<file path="config.mk">
export PLATFORM = asap7
export DESIGN_NAME = pipe_stage_elastic
export DESIGN_NICKNAME = d
export VERILOG_FILES = /design/src/rtl/pipe_pkg.sv /design/src/rtl/pipe_slot.sv /design/src/rtl/pipe_stage_elastic.sv
export SDC_FILE = /design/constraint.sdc
export NUM_CORES = 1
export LEC_CHECK = 0
export CORE_UTILIZATION = 45
export CORNER = BC
export CTS_CLUSTER_SIZE = 8
export DETAILED_ROUTE_END_ITERATION = 7
export DONT_BUFFER_PORTS = 1
export MAX_ROUTING_LAYER = M5
export SLEW_MARGIN = 20
export SYNTH_ARGS = -nofsm -noshare
export SYNTH_HDL_FRONTEND = slang
export SYNTH_SLANG_ARGS = --single-unit
</file>
<file path="constraint.sdc">
# times in ps, capacitances in fF
create_clock -name clk -period 220 [get_ports clk]
set_input_delay 33 -clock clk [delete_from_list [all_inputs] [get_ports clk]]
set_output_delay 33 -clock clk [all_outputs]
set_load 2 [all_outputs]
</file>
<file path="src/rtl/pipe_pkg.sv">
// rtl/pipe_pkg.sv - shared state encoding, per-boundary widths and control-field bit positions
package pipe_pkg;

    typedef enum logic [1:0] {
        ST_EMPTY = 2'd0,
        ST_ONE   = 2'd1,
        ST_FULL  = 2'd2
    } pipe_state_e;

    // Default field widths per stage boundary
    localparam int IFID_CTRL_W  = 1;
    localparam int IFID_DATA_W  = 64;
    localparam int IDEX_CTRL_W  = 12;
    localparam int IDEX_DATA_W  = 133;
    localparam int EXMEM_CTRL_W = 5;
    localparam int EXMEM_DATA_W = 101;
    localparam int MEMWB_CTRL_W = 3;
    localparam int MEMWB_DATA_W = 101;

    // EX/MEM-style control field layout
    localparam int CTRL_REGWRITE    = 0;
    localparam int CTRL_MEMTOREG_LO = 1;
    localparam int CTRL_MEMTOREG_HI = 2;
    localparam int CTRL_MEMREAD     = 3;
    localparam int CTRL_MEMWRITE    = 4;

endpackage

</file>
<file path="src/rtl/pipe_slot.sv">
// rtl/pipe_slot.sv - one valid+ctrl+data holding register with load and clear-ctrl enables
module pipe_slot #(
    parameter int CTRL_W = 5,
    parameter int DATA_W = 101
) (
    input  logic              clk,
    input  logic              rst,
    input  logic              i_load,
    input  logic              i_clr,
    input  logic [CTRL_W-1:0] i_ctrl,
    input  logic [DATA_W-1:0] i_data,
    output logic              o_valid,
    output logic [CTRL_W-1:0] o_ctrl,
    output logic [DATA_W-1:0] o_data
);

    logic              r_valid;
    logic [CTRL_W-1:0] r_ctrl;
    logic [DATA_W-1:0] r_data;

    // Clear wins over load; data is kept on clear since it is don't-care once invalid
    always_ff @(posedge clk or negedge rst) begin
        if (!rst) begin
            r_valid <= 1'b0;
            r_ctrl  <= '0;
            r_data  <= '0;
        end else if (i_clr) begin
            r_valid <= 1'b0;
            r_ctrl  <= '0;
        end else if (i_load) begin
            r_valid <= 1'b1;
            r_ctrl  <= i_ctrl;
            r_data  <= i_data;
        end
    end

    assign o_valid = r_valid;
    assign o_ctrl  = r_ctrl;
    assign o_data  = r_data;

endmodule

</file>
<file path="src/rtl/pipe_stage_elastic.sv">
// rtl/pipe_stage_elastic.sv - elastic pipeline register with 2-entry skid and flush; PIPE_STAGE_STATS_EN adds stall/bubble counters
module pipe_stage_elastic
    import pipe_pkg::*;
#(
    parameter int CTRL_W = EXMEM_CTRL_W,
    parameter int DATA_W = EXMEM_DATA_W
) (
    input  logic              clk,
    input  logic              rst,
    input  logic              flush,
    input  logic              in_valid,
    output logic              in_ready,
    input  logic [CTRL_W-1:0] in_ctrl,
    input  logic [DATA_W-1:0] in_data,
    output logic              out_valid,
    input  logic              out_ready,
    output logic [CTRL_W-1:0] out_ctrl,
`ifdef PIPE_STAGE_STATS_EN
    output logic [31:0]       stall_cnt,
    output logic [31:0]       bubble_cnt,
`endif
    output logic [DATA_W-1:0] out_data
);

    pipe_state_e       r_state;
    pipe_state_e       w_state_nxt;
    logic              w_in_fire;
    logic              w_out_fire;
    logic              w_main_load;
    logic              w_main_from_skid;
    logic              w_main_clr;
    logic              w_skid_load;
    logic              w_skid_clr;
    logic [CTRL_W-1:0] w_main_ctrl_d;
    logic [DATA_W-1:0] w_main_data_d;
    logic              w_main_valid;
    logic [CTRL_W-1:0] w_main_ctrl;
    logic [DATA_W-1:0] w_main_data;
    logic              w_skid_valid;
    logic [CTRL_W-1:0] w_skid_ctrl;
    logic [DATA_W-1:0] w_skid_data;

    // Readiness depends on registered state only, never on out_ready
    assign in_ready   = (r_state != ST_FULL);
    assign out_valid  = (r_state != ST_EMPTY);
    assign out_ctrl   = w_main_ctrl & {CTRL_W{out_valid}};
    assign out_data   = w_main_data;
    assign w_in_fire  = in_valid & in_ready;
    assign w_out_fire = out_valid & out_ready;

    always_ff @(posedge clk or negedge rst) begin
        if (!rst) begin
            r_state <= ST_EMPTY;
        end else begin
            r_state <= w_state_nxt;
        end
    end

    always_comb begin
        w_state_nxt      = r_state;
        w_main_load      = 1'b0;
        w_main_from_skid = 1'b0;
        w_main_clr       = 1'b0;
        w_skid_load      = 1'b0;
        w_skid_clr       = 1'b0;
        if (flush) begin
            w_state_nxt = ST_EMPTY;
            w_main_clr  = 1'b1;
            w_skid_clr  = 1'b1;
        end else begin
            case (r_state)
                ST_EMPTY: begin
                    if (w_in_fire) begin
                        w_state_nxt = ST_ONE;
                        w_main_load = 1'b1;
                    end
                end
                ST_ONE: begin
                    case ({w_in_fire, w_out_fire})
                        2'b11: w_main_load = 1'b1;
                        2'b10: begin
                            w_state_nxt = ST_FULL;
                            w_skid_load = 1'b1;
                        end
                        2'b01: begin
                            w_state_nxt = ST_EMPTY;
                            w_main_clr  = 1'b1;
                        end
                        default: ;
                    endcase
                end
                ST_FULL: begin
                    if (w_out_fire) begin
                        w_state_nxt      = ST_ONE;
                        w_main_load      = 1'b1;
                        w_main_from_skid = 1'b1;
                        w_skid_clr       = 1'b1;
                    end
                end
                default: w_state_nxt = ST_EMPTY;
            endcase
        end
    end

    assign w_main_ctrl_d = w_main_from_skid ? w_skid_ctrl : in_ctrl;
    assign w_main_data_d = w_main_from_skid ? w_skid_data : in_data;

    pipe_slot #(.CTRL_W(CTRL_W), .DATA_W(DATA_W)) u_main (
        .clk     (clk),
        .rst     (rst),
        .i_load  (w_main_load),
        .i_clr   (w_main_clr),
        .i_ctrl  (w_main_ctrl_d),
        .i_data  (w_main_data_d),
        .o_valid (w_main_valid),
        .o_ctrl  (w_main_ctrl),
        .o_data  (w_main_data)
    );

    pipe_slot #(.CTRL_W(CTRL_W), .DATA_W(DATA_W)) u_skid (
        .clk     (clk),
        .rst     (rst),
        .i_load  (w_skid_load),
        .i_clr   (w_skid_clr),
        .i_ctrl  (in_ctrl),
        .i_data  (in_data),
        .o_valid (w_skid_valid),
        .o_ctrl  (w_skid_ctrl),
        .o_data  (w_skid_data)
    );

    // Slot valid bits must always agree with the state encoding
    a_slot_state: assert property (@(posedge clk) disable iff (!rst)
        (w_main_valid == (r_state != ST_EMPTY)) && (w_skid_valid == (r_state == ST_FULL)));

`ifdef PIPE_STAGE_STATS_EN
    logic [31:0] r_stall_cnt;
    logic [31:0] r_bubble_cnt;

    always_ff @(posedge clk or negedge rst) begin
        if (!rst) begin
            r_stall_cnt  <= '0;
            r_bubble_cnt <= '0;
        end else begin
            if (out_valid && !out_ready) r_stall_cnt <= r_stall_cnt + 32'd1;
            if (!out_valid && out_ready) r_bubble_cnt <= r_bubble_cnt + 32'd1;
        end
    end

    assign stall_cnt  = r_stall_cnt;
    assign bubble_cnt = r_bubble_cnt;
`endif

endmodule

</file>
==> impl_metrics.py, run 1 <==
metrics = {
    "outcome": {
        "status": "finished, violations left",
        "failed_checks": "setup timing",
    },
    "clock_network": {
        "cts-root-buf": "BUFx4",
        "htree_levels": 1,
        "cts_tree": "done",
        "numClockSinks": 214,
        "numCtsBuffers": 30,
        "clockBufferDepth": 3,
        "clock_latency_ps": 75,
        "clk_pin_slew_ps": 11,
    },
    "detailed_routing": {
        "dr.pass1.iters": 4,
        "vias_per_cell": 7.002,
        "drt_iter0_markers": 296,
        "vias": 13759,
        "route.detailed.drc": 0,
        "drt-total-wl_um": 4306,
        "wl_per_cell_um": 2.191,
        "ant_nets": 0,
    },
    "global_route": {
        "m4_usage_pct": 2.788,
        "track_usage_pct": 14.27,
        "grt_pass1_wl_um": 6466,
        "grt_pass1_vias": 12193,
        "grt_max_degree": 213,
        "gr-usage-m3_pct": 21.63,
        "use_m2_pct": 26.97,
        "grt-ovfl-total": 0,
        "busiest_layer": "M2",
    },
    "critical_path": {
        "crit_type": "flip-flop to flip-flop",
        "required_ps": 291,
        "path_cells": "BUFx3 > OA211x2 > AO31x2 > BUFx24 > AO21x1 > OA21x2",
        "cp_slowest_cell": "DFFASRHQNx1",
        "cp.arrival_ps": 321,
        "crit_fanout": 64,
        "cp-start-kind": "flip-flop",
        "critical_path.max_stage_delay_ps": 46,
        "cp-end-kind": "flip-flop",
    },
    "sta": {
        "finalSetupTns_ps": -965.1,
        "final_max_slew_viol_count": 0,
        "worstMarginPinSlew_ps": 187.6,
        "rsz0062_at_grt": "yes",
        "max_freq_ghz": 3.992,
        "min_period_over_period_pct": 113.9,
        "setup_viol": 50,
        "relSlewSlack_pct": 41.39,
        "skew_ps": 3.633,
        "period_minus_slack_ps": 250.5,
        "hold_viol": 0,
        "layout_setup_ws_ps": -30.50,
    },
    "finish": {
        "fillCellCount": 1838,
        "drive_above_1_share_pct": 41.15,
        "seq_area_um2": 81.12,
        "nets": 1936,
        "synthToLayoutAreaGrowth_pct": 29.06,
        "multi_input_area_um2": 63.48,
        "num_antenna_cells": 0,
    },
    "logic_synthesis": {
        "ys_top_cells_by_count": "308 x AO21x1, 216 x INVx1, 214 x DFFASRHQNx1",
        "ys_types": 26,
        "avgSynthCellArea_um2": 0.1359,
        "yosysSeqAreaShare_pct": 49.46,
        "synth_seq_cells": 214,
        "synth_ff_type": "DFFASRHQNx1",
        "synthArstFlopShare_pct": 100.0,
        "synth.area.top_cells": "DFFASRHQNx1 49%, AO21x1 16%, AND5x1 7.5%, OA21x2 6.5%, INVx1 5.8%",
        "yosysMostFrequentCell": "AO21x1",
        "yosysTopAreaCell": "DFFASRHQNx1",
        "synth_top_area_share_pct": 49.46,
        "synthCells": 1207,
        "yosysWarnings": 1,
        "synthesis.area_um2": 164.0,
    },
    "pwr": {
        "ir_worst_vdd_mv": 6.995,
        "p_leak_nw": 101.0,
        "power_density_nw_per_um2": 20600,
        "finalPower_mw": 4.360,
    },
    "placement": {
        "dp_hpwl_um": 2346,
        "port_buffers": 0,
        "gp_congestion": 0.5876,
    },
    "floorplanning": {
        "initial_core_util_pct": 45.53,
        "die_w_um": 21.09,
        "die_h_um": 21.09,
        "io_pins": 219,
        "die_area_um2": 444.8,
        "num_rows": 70,
        "core_um2": 360.3,
    },
    "flow_run": {
        "drv_cap": 0,
    },
    "hold_path": {
        "hold_path.class": "primary input to flip-flop",
    },
}
-- per-layer routing --
metal | up-vias | wire [µm]
M1 | 5080 | -
M2 | 7524 | 1608
M3 | 1000 | 2075
M4 | 155 | 492
M5 | 0 | 131
M6 | 0 | 0
M7 | - | 0
-- cell families (layout without fill, tap and decap cells) --
group           after synthesis  after routing  synth area share [%]
buf+inv                     333            738                 12.09
simple gates                233            233                 14.42
compound gates              426            426                 24.01
other cells                   1            214               0.02667
flops                       214            214                 49.46
-- state kept, by name, summed over array words and instances, names as in the netlist --
name / count
r_state: 2
u_main.o_ctrl: 5
u_main.o_data: 101
u_skid.o_ctrl: 5
u_skid.o_data: 101
-- final cells by class --
| cell class | instances | share of cell area, % |
|---|---|---|
| clock buffers | 32 | 2.541 |
| flip-flops and latches | 214 | 38.32 |
| repair buffers | 489 | 18.27 |
| inverters | 217 | 4.525 |
| tie cells | 214 | 4.422 |
| multi-input cells | 659 | 29.99 |
| well taps | 140 | 1.929 |
-- report_power, final --
group / switching (mW) / internal [mW]
clock: 0.506 / 0.630
combinational: 0.684 / 0.751
sequential: 0.0963 / 1.69
total: 1.29 / 3.07
-- critical path, delay by kind of cell (launching register included) --
kind	cells	cell delay [ps]
AOI/OAI and AO/OA	4	101
buffers and inverters	2	44
DFF	1	46
-- worst paths after layout --
path / slack, ps / depth (start not counted) / to / from
max reg2reg: -30 / 6 / u_main.o_data[5]$_DFFE_PN0P_ / r_state[0]$_DFFE_PN0P_
min: 6 / 3 / u_main.o_ctrl[4]$_DFFE_PN0P_ / in_valid
max: -30 / 6 / u_main.o_data[5]$_DFFE_PN0P_ / r_state[0]$_DFFE_PN0P_
min reg2reg: 47 / 2 / u_skid.o_ctrl[2]$_DFFE_PN0P_ / u_skid.o_ctrl[2]$_DFFE_PN0P_
min in group asynchronous: 10 / 5 / u_main.o_data[56]$_DFFE_PN0P_ / rst
max in group asynchronous: 101 / 6 / u_main.o_data[94]$_DFFE_PN0P_ / rst
-- stage by stage --
step	util [%]	hold slack (ps)	cells	cell area, µm²	setup slack (ps)
floorplan	-	16.10	1420	173.3	34.29
global placement	47.51	24.01	1477	171.2	19.34
detailed placement	47.51	24.08	1477	171.2	17.33
CTS	55.73	-30.93	1824	200.8	-5.045
global route	58.76	0.4712	1965	211.7	-27.66
finish	58.76	5.628	1965	211.7	-30.50
-- placed cells by master, fill, tap and decap left out, drive strengths merged --
| cell | synthesis | routed |
|---|---|---|
| OA211 | 7 | 7 |
| AO21 | 308 | 308 |
| OA21 | 104 | 104 |
| AO31 | 1 | 1 |
| OAI21 | 1 | 1 |
| OR2 | 1 | 1 |
| AND2 | 103 | 103 |
| INV | 217 | 217 |
| OR4 | 3 | 3 |
| TIEHI | 1 | 214 |
| NOR2 | 7 | 7 |
| DFFASRHQN | 214 | 214 |
| AND3 | 1 | 1 |
| AND5 | 106 | 106 |
| OR3 | 7 | 7 |
| NAND2 | 4 | 4 |
| AND4 | 1 | 1 |
| BUF | 116 | 521 |
| AO22 | 5 | 5 |
-- timing repair --
item | CTS | global route
hold buffers | 306 | 139
hold endpoints to repair | 428 | 201
pin swaps | 1 | 11
setup endpoints to repair | 7 | 47
gates cloned | 3 | 0
setup buffers | 6 | 0
Note: power is estimated with default switching activity, not from simulation.
==> inputs of run 2 (changes only) <==
--- a/config.mk
+++ b/config.mk
@@ -16,2 +16,4 @@
 export SYNTH_HDL_FRONTEND = slang
+export SYNTH_HIERARCHICAL = 1
+export SYNTH_MINIMUM_KEEP_SIZE = 0
 export SYNTH_SLANG_ARGS = --single-unit
==> constraint.sdc (replaced) <==
# times in ps, capacitances in fF
create_clock -name clk -period 230 [get_ports clk]
set_input_delay 34.5 -clock clk [delete_from_list [all_inputs] [get_ports clk]]
set_output_delay 34.5 -clock clk [all_outputs]
set_load 0.5 [all_outputs]
==> run 2 against run 1 <==
- the flow still finishes with violations (setup timing)
- first-iteration DRC count up 20%
- critical path depth up 1
- register-to-register slack better by 12 ps
==> impl_metrics.py, run 2 <==
metrics = {
    "detailed_routing": {
        "dr.pass1.iters": 4,
        "route.detailed.drc": 0,
        "drt-total-wl_um": 4575,
        "wl_per_cell_um": 2.328,
        "vias_per_cell": 7.347,
        "drt_iter0_markers": 355,
        "vias": 14436,
        "ant_nets": 0,
    },
    "clock_network": {
        "cts_tree": "done",
        "cts-root-buf": "BUFx4",
        "htree_levels": 1,
        "clock_latency_ps": 76,
        "numClockSinks": 214,
        "clockBufferDepth": 3,
        "numCtsBuffers": 30,
        "clk_pin_slew_ps": 11,
    },
    "critical_path": {
        "crit_fanout": 106,
        "cp-start-kind": "flip-flop",
        "critPathLaunch": "r_state[0]$_DFFE_PN0P_",
        "cp.arrival_ps": 318,
        "r2r_start": "r_state[0]$_DFFE_PN0P_",
        "required_ps": 300,
        "cp-end-kind": "flip-flop",
        "crit_type": "flip-flop to flip-flop",
    },
    "sta": {
        "hold_viol": 0,
        "layout_setup_ws_ps": -18.26,
        "finalSetupTns_ps": -765.7,
        "skew_ps": 4.777,
        "final_max_slew_viol_count": 0,
        "min_period_over_period_pct": 107.9,
        "rsz0062_at_grt": "yes",
        "relSlewSlack_pct": 49.60,
        "worstMarginPinSlew_ps": 161.3,
        "period_minus_slack_ps": 248.3,
        "max_freq_ghz": 4.028,
        "setup_viol": 66,
    },
    "finish": {
        "mostFrequentLayoutCells": "434 x BUFx2, 214 x DFFASRHQNx1, 214 x TIEHIx1",
        "drive_above_1_share_pct": 41.15,
        "instances_no_fill": 1965,
        "num_antenna_cells": 0,
        "fin_util_pct": 59.45,
        "fillCellCount": 1978,
        "synthToLayoutAreaGrowth_pct": 29.49,
        "final_cell_area_um2": 215.4,
        "nets": 1935,
        "layout_commonest_cell": "BUFx2",
    },
    "pwr": {
        "switchingPower_mw": 1.087,
        "combPwrFrac_pct": 28.7,
        "p_leak_nw": 107.6,
        "ir_worst_vdd_mv": 5.362,
        "intPower_mw": 2.638,
        "p_sw_share_pct": 29.18,
        "power_density_nw_per_um2": 17300,
        "power_frac_seq_pct": 42.2,
        "clkPwrFrac_pct": 29.1,
    },
    "floorplanning": {
        "die_h_um": 21.23,
        "num_rows": 70,
        "core_um2": 362.3,
        "initial_core_util_pct": 45.91,
        "io_pins": 219,
        "die_area_um2": 450.5,
        "die_w_um": 21.23,
    },
    "logic_synthesis": {
        "synthesis.area_um2": 166.3,
        "yosysWarnings": 34,
        "synthCells": 1221,
        "avgSynthCellArea_um2": 0.1362,
    },
    "global_route": {
        "grt_max_degree": 215,
        "grt_pass1_vias": 12908,
        "grt_pass1_wl_um": 6809,
        "grt-ovfl-total": 0,
        "track_usage_pct": 14.96,
    },
    "hold_path": {
        "hold_path.class": "primary input to flip-flop",
        "min_from": "in_ctrl[0]",
    },
    "placement": {
        "port_buffers": 0,
        "dp_hpwl_um": 2474,
        "gp_congestion": 0.5897,
        "placed_area_um2": 174.0,
        "post-place-cells": 1480,
    },
    "flow_run": {
        "drv_cap": 0,
    },
    "outcome": {
        "failed_checks": "setup timing",
        "status": "finished, violations left",
    },
}
## run 2: worst paths after layout
path | to | slack (ps) | depth (start not counted)
min | u_main/o_ctrl[0]$_DFFE_PN0P_ | 6 | 4
min in group asynchronous | u_skid/o_data[91]$_DFFE_PN0P_ | 7 | 5
max reg2reg | u_main/o_data[67]$_DFFE_PN0P_ | -18 | 7
min reg2reg | u_main/o_data[17]$_DFFE_PN0P_ | 49 | 2
max in group asynchronous | u_main/o_data[54]$_DFFE_PN0P_ | 128 | 6
max | u_main/o_data[67]$_DFFE_PN0P_ | -18 | 7
## run 2: power groups by stage
stage / clock, mW / sequential (mW) / combinational (mW)
6_report: 1.08 / 1.57 / 1.07
5_1_grt: 1.14 / 1.58 / 1.12
4_1_cts: 1.09 / 1.57 / 0.987
3_5_place_dp: 0 / 1.59 / 0.759
3_3_place_gp: 0 / 1.59 / 0.753
2_1_floorplan: 0 / 1.58 / 0.695
## run 2: worst max-delay path, stage by stage, from the launching register on
cell and delay (ps):
DFFASRHQNx1 49, BUFx3 22, OR4x1 27, NAND2x1 14, INVx4 10, BUFx24 23
AND3x1 28, AO21x2 18
## run 2: area by class of cell
| cell class | instances | area [µm²] | area share [%] |
|---|---|---|---|
| repair buffers | 485 | 40.79 | 18.94 |
| tie cells | 214 | 9.360 | 4.346 |
| flip-flops and latches | 214 | 81.12 | 37.66 |
| multi-input cells | 657 | 64.71 | 30.04 |
| well taps | 140 | 4.082 | 1.895 |
| inverters | 221 | 9.885 | 4.589 |
| clock buffers | 33 | 5.351 | 2.484 |
| repair inverters | 1 | 0.08748 | 0.04061 |
## run 2: repair_timing
action | 4_1_cts | 5_1_grt
pin swaps | 0 | 30
setup buffers | 1 | 10
setup endpoints to repair | 7 | 106
hold buffers | 306 | 127
gates cloned | 0 | 6
hold endpoints to repair | 428 | 169
## run 2: metal layers
metal | up-vias | wire [µm] | global-route usage (%)
M1 | 5170 | - | -
M2 | 7900 | 1721 | 26.86
M3 | 1181 | 2178 | 22.84
M4 | 185 | 521 | 3.535
M5 | 0 | 153 | 3.072
M6 | 0 | 0 | -
M7 | - | 0 | -
## run 2: stage by stage
stage	setup WS, ps	hold WS, ps	power [mW]
2_1_floorplan	3.032	17.60	2.278
3_3_place_gp	9.504	25.48	2.343
3_5_place_dp	8.596	25.67	2.351
4_1_cts	0.8147	-31.92	3.649
5_1_grt	-23.41	0.4355	3.840
6_report	-18.26	5.588	3.726
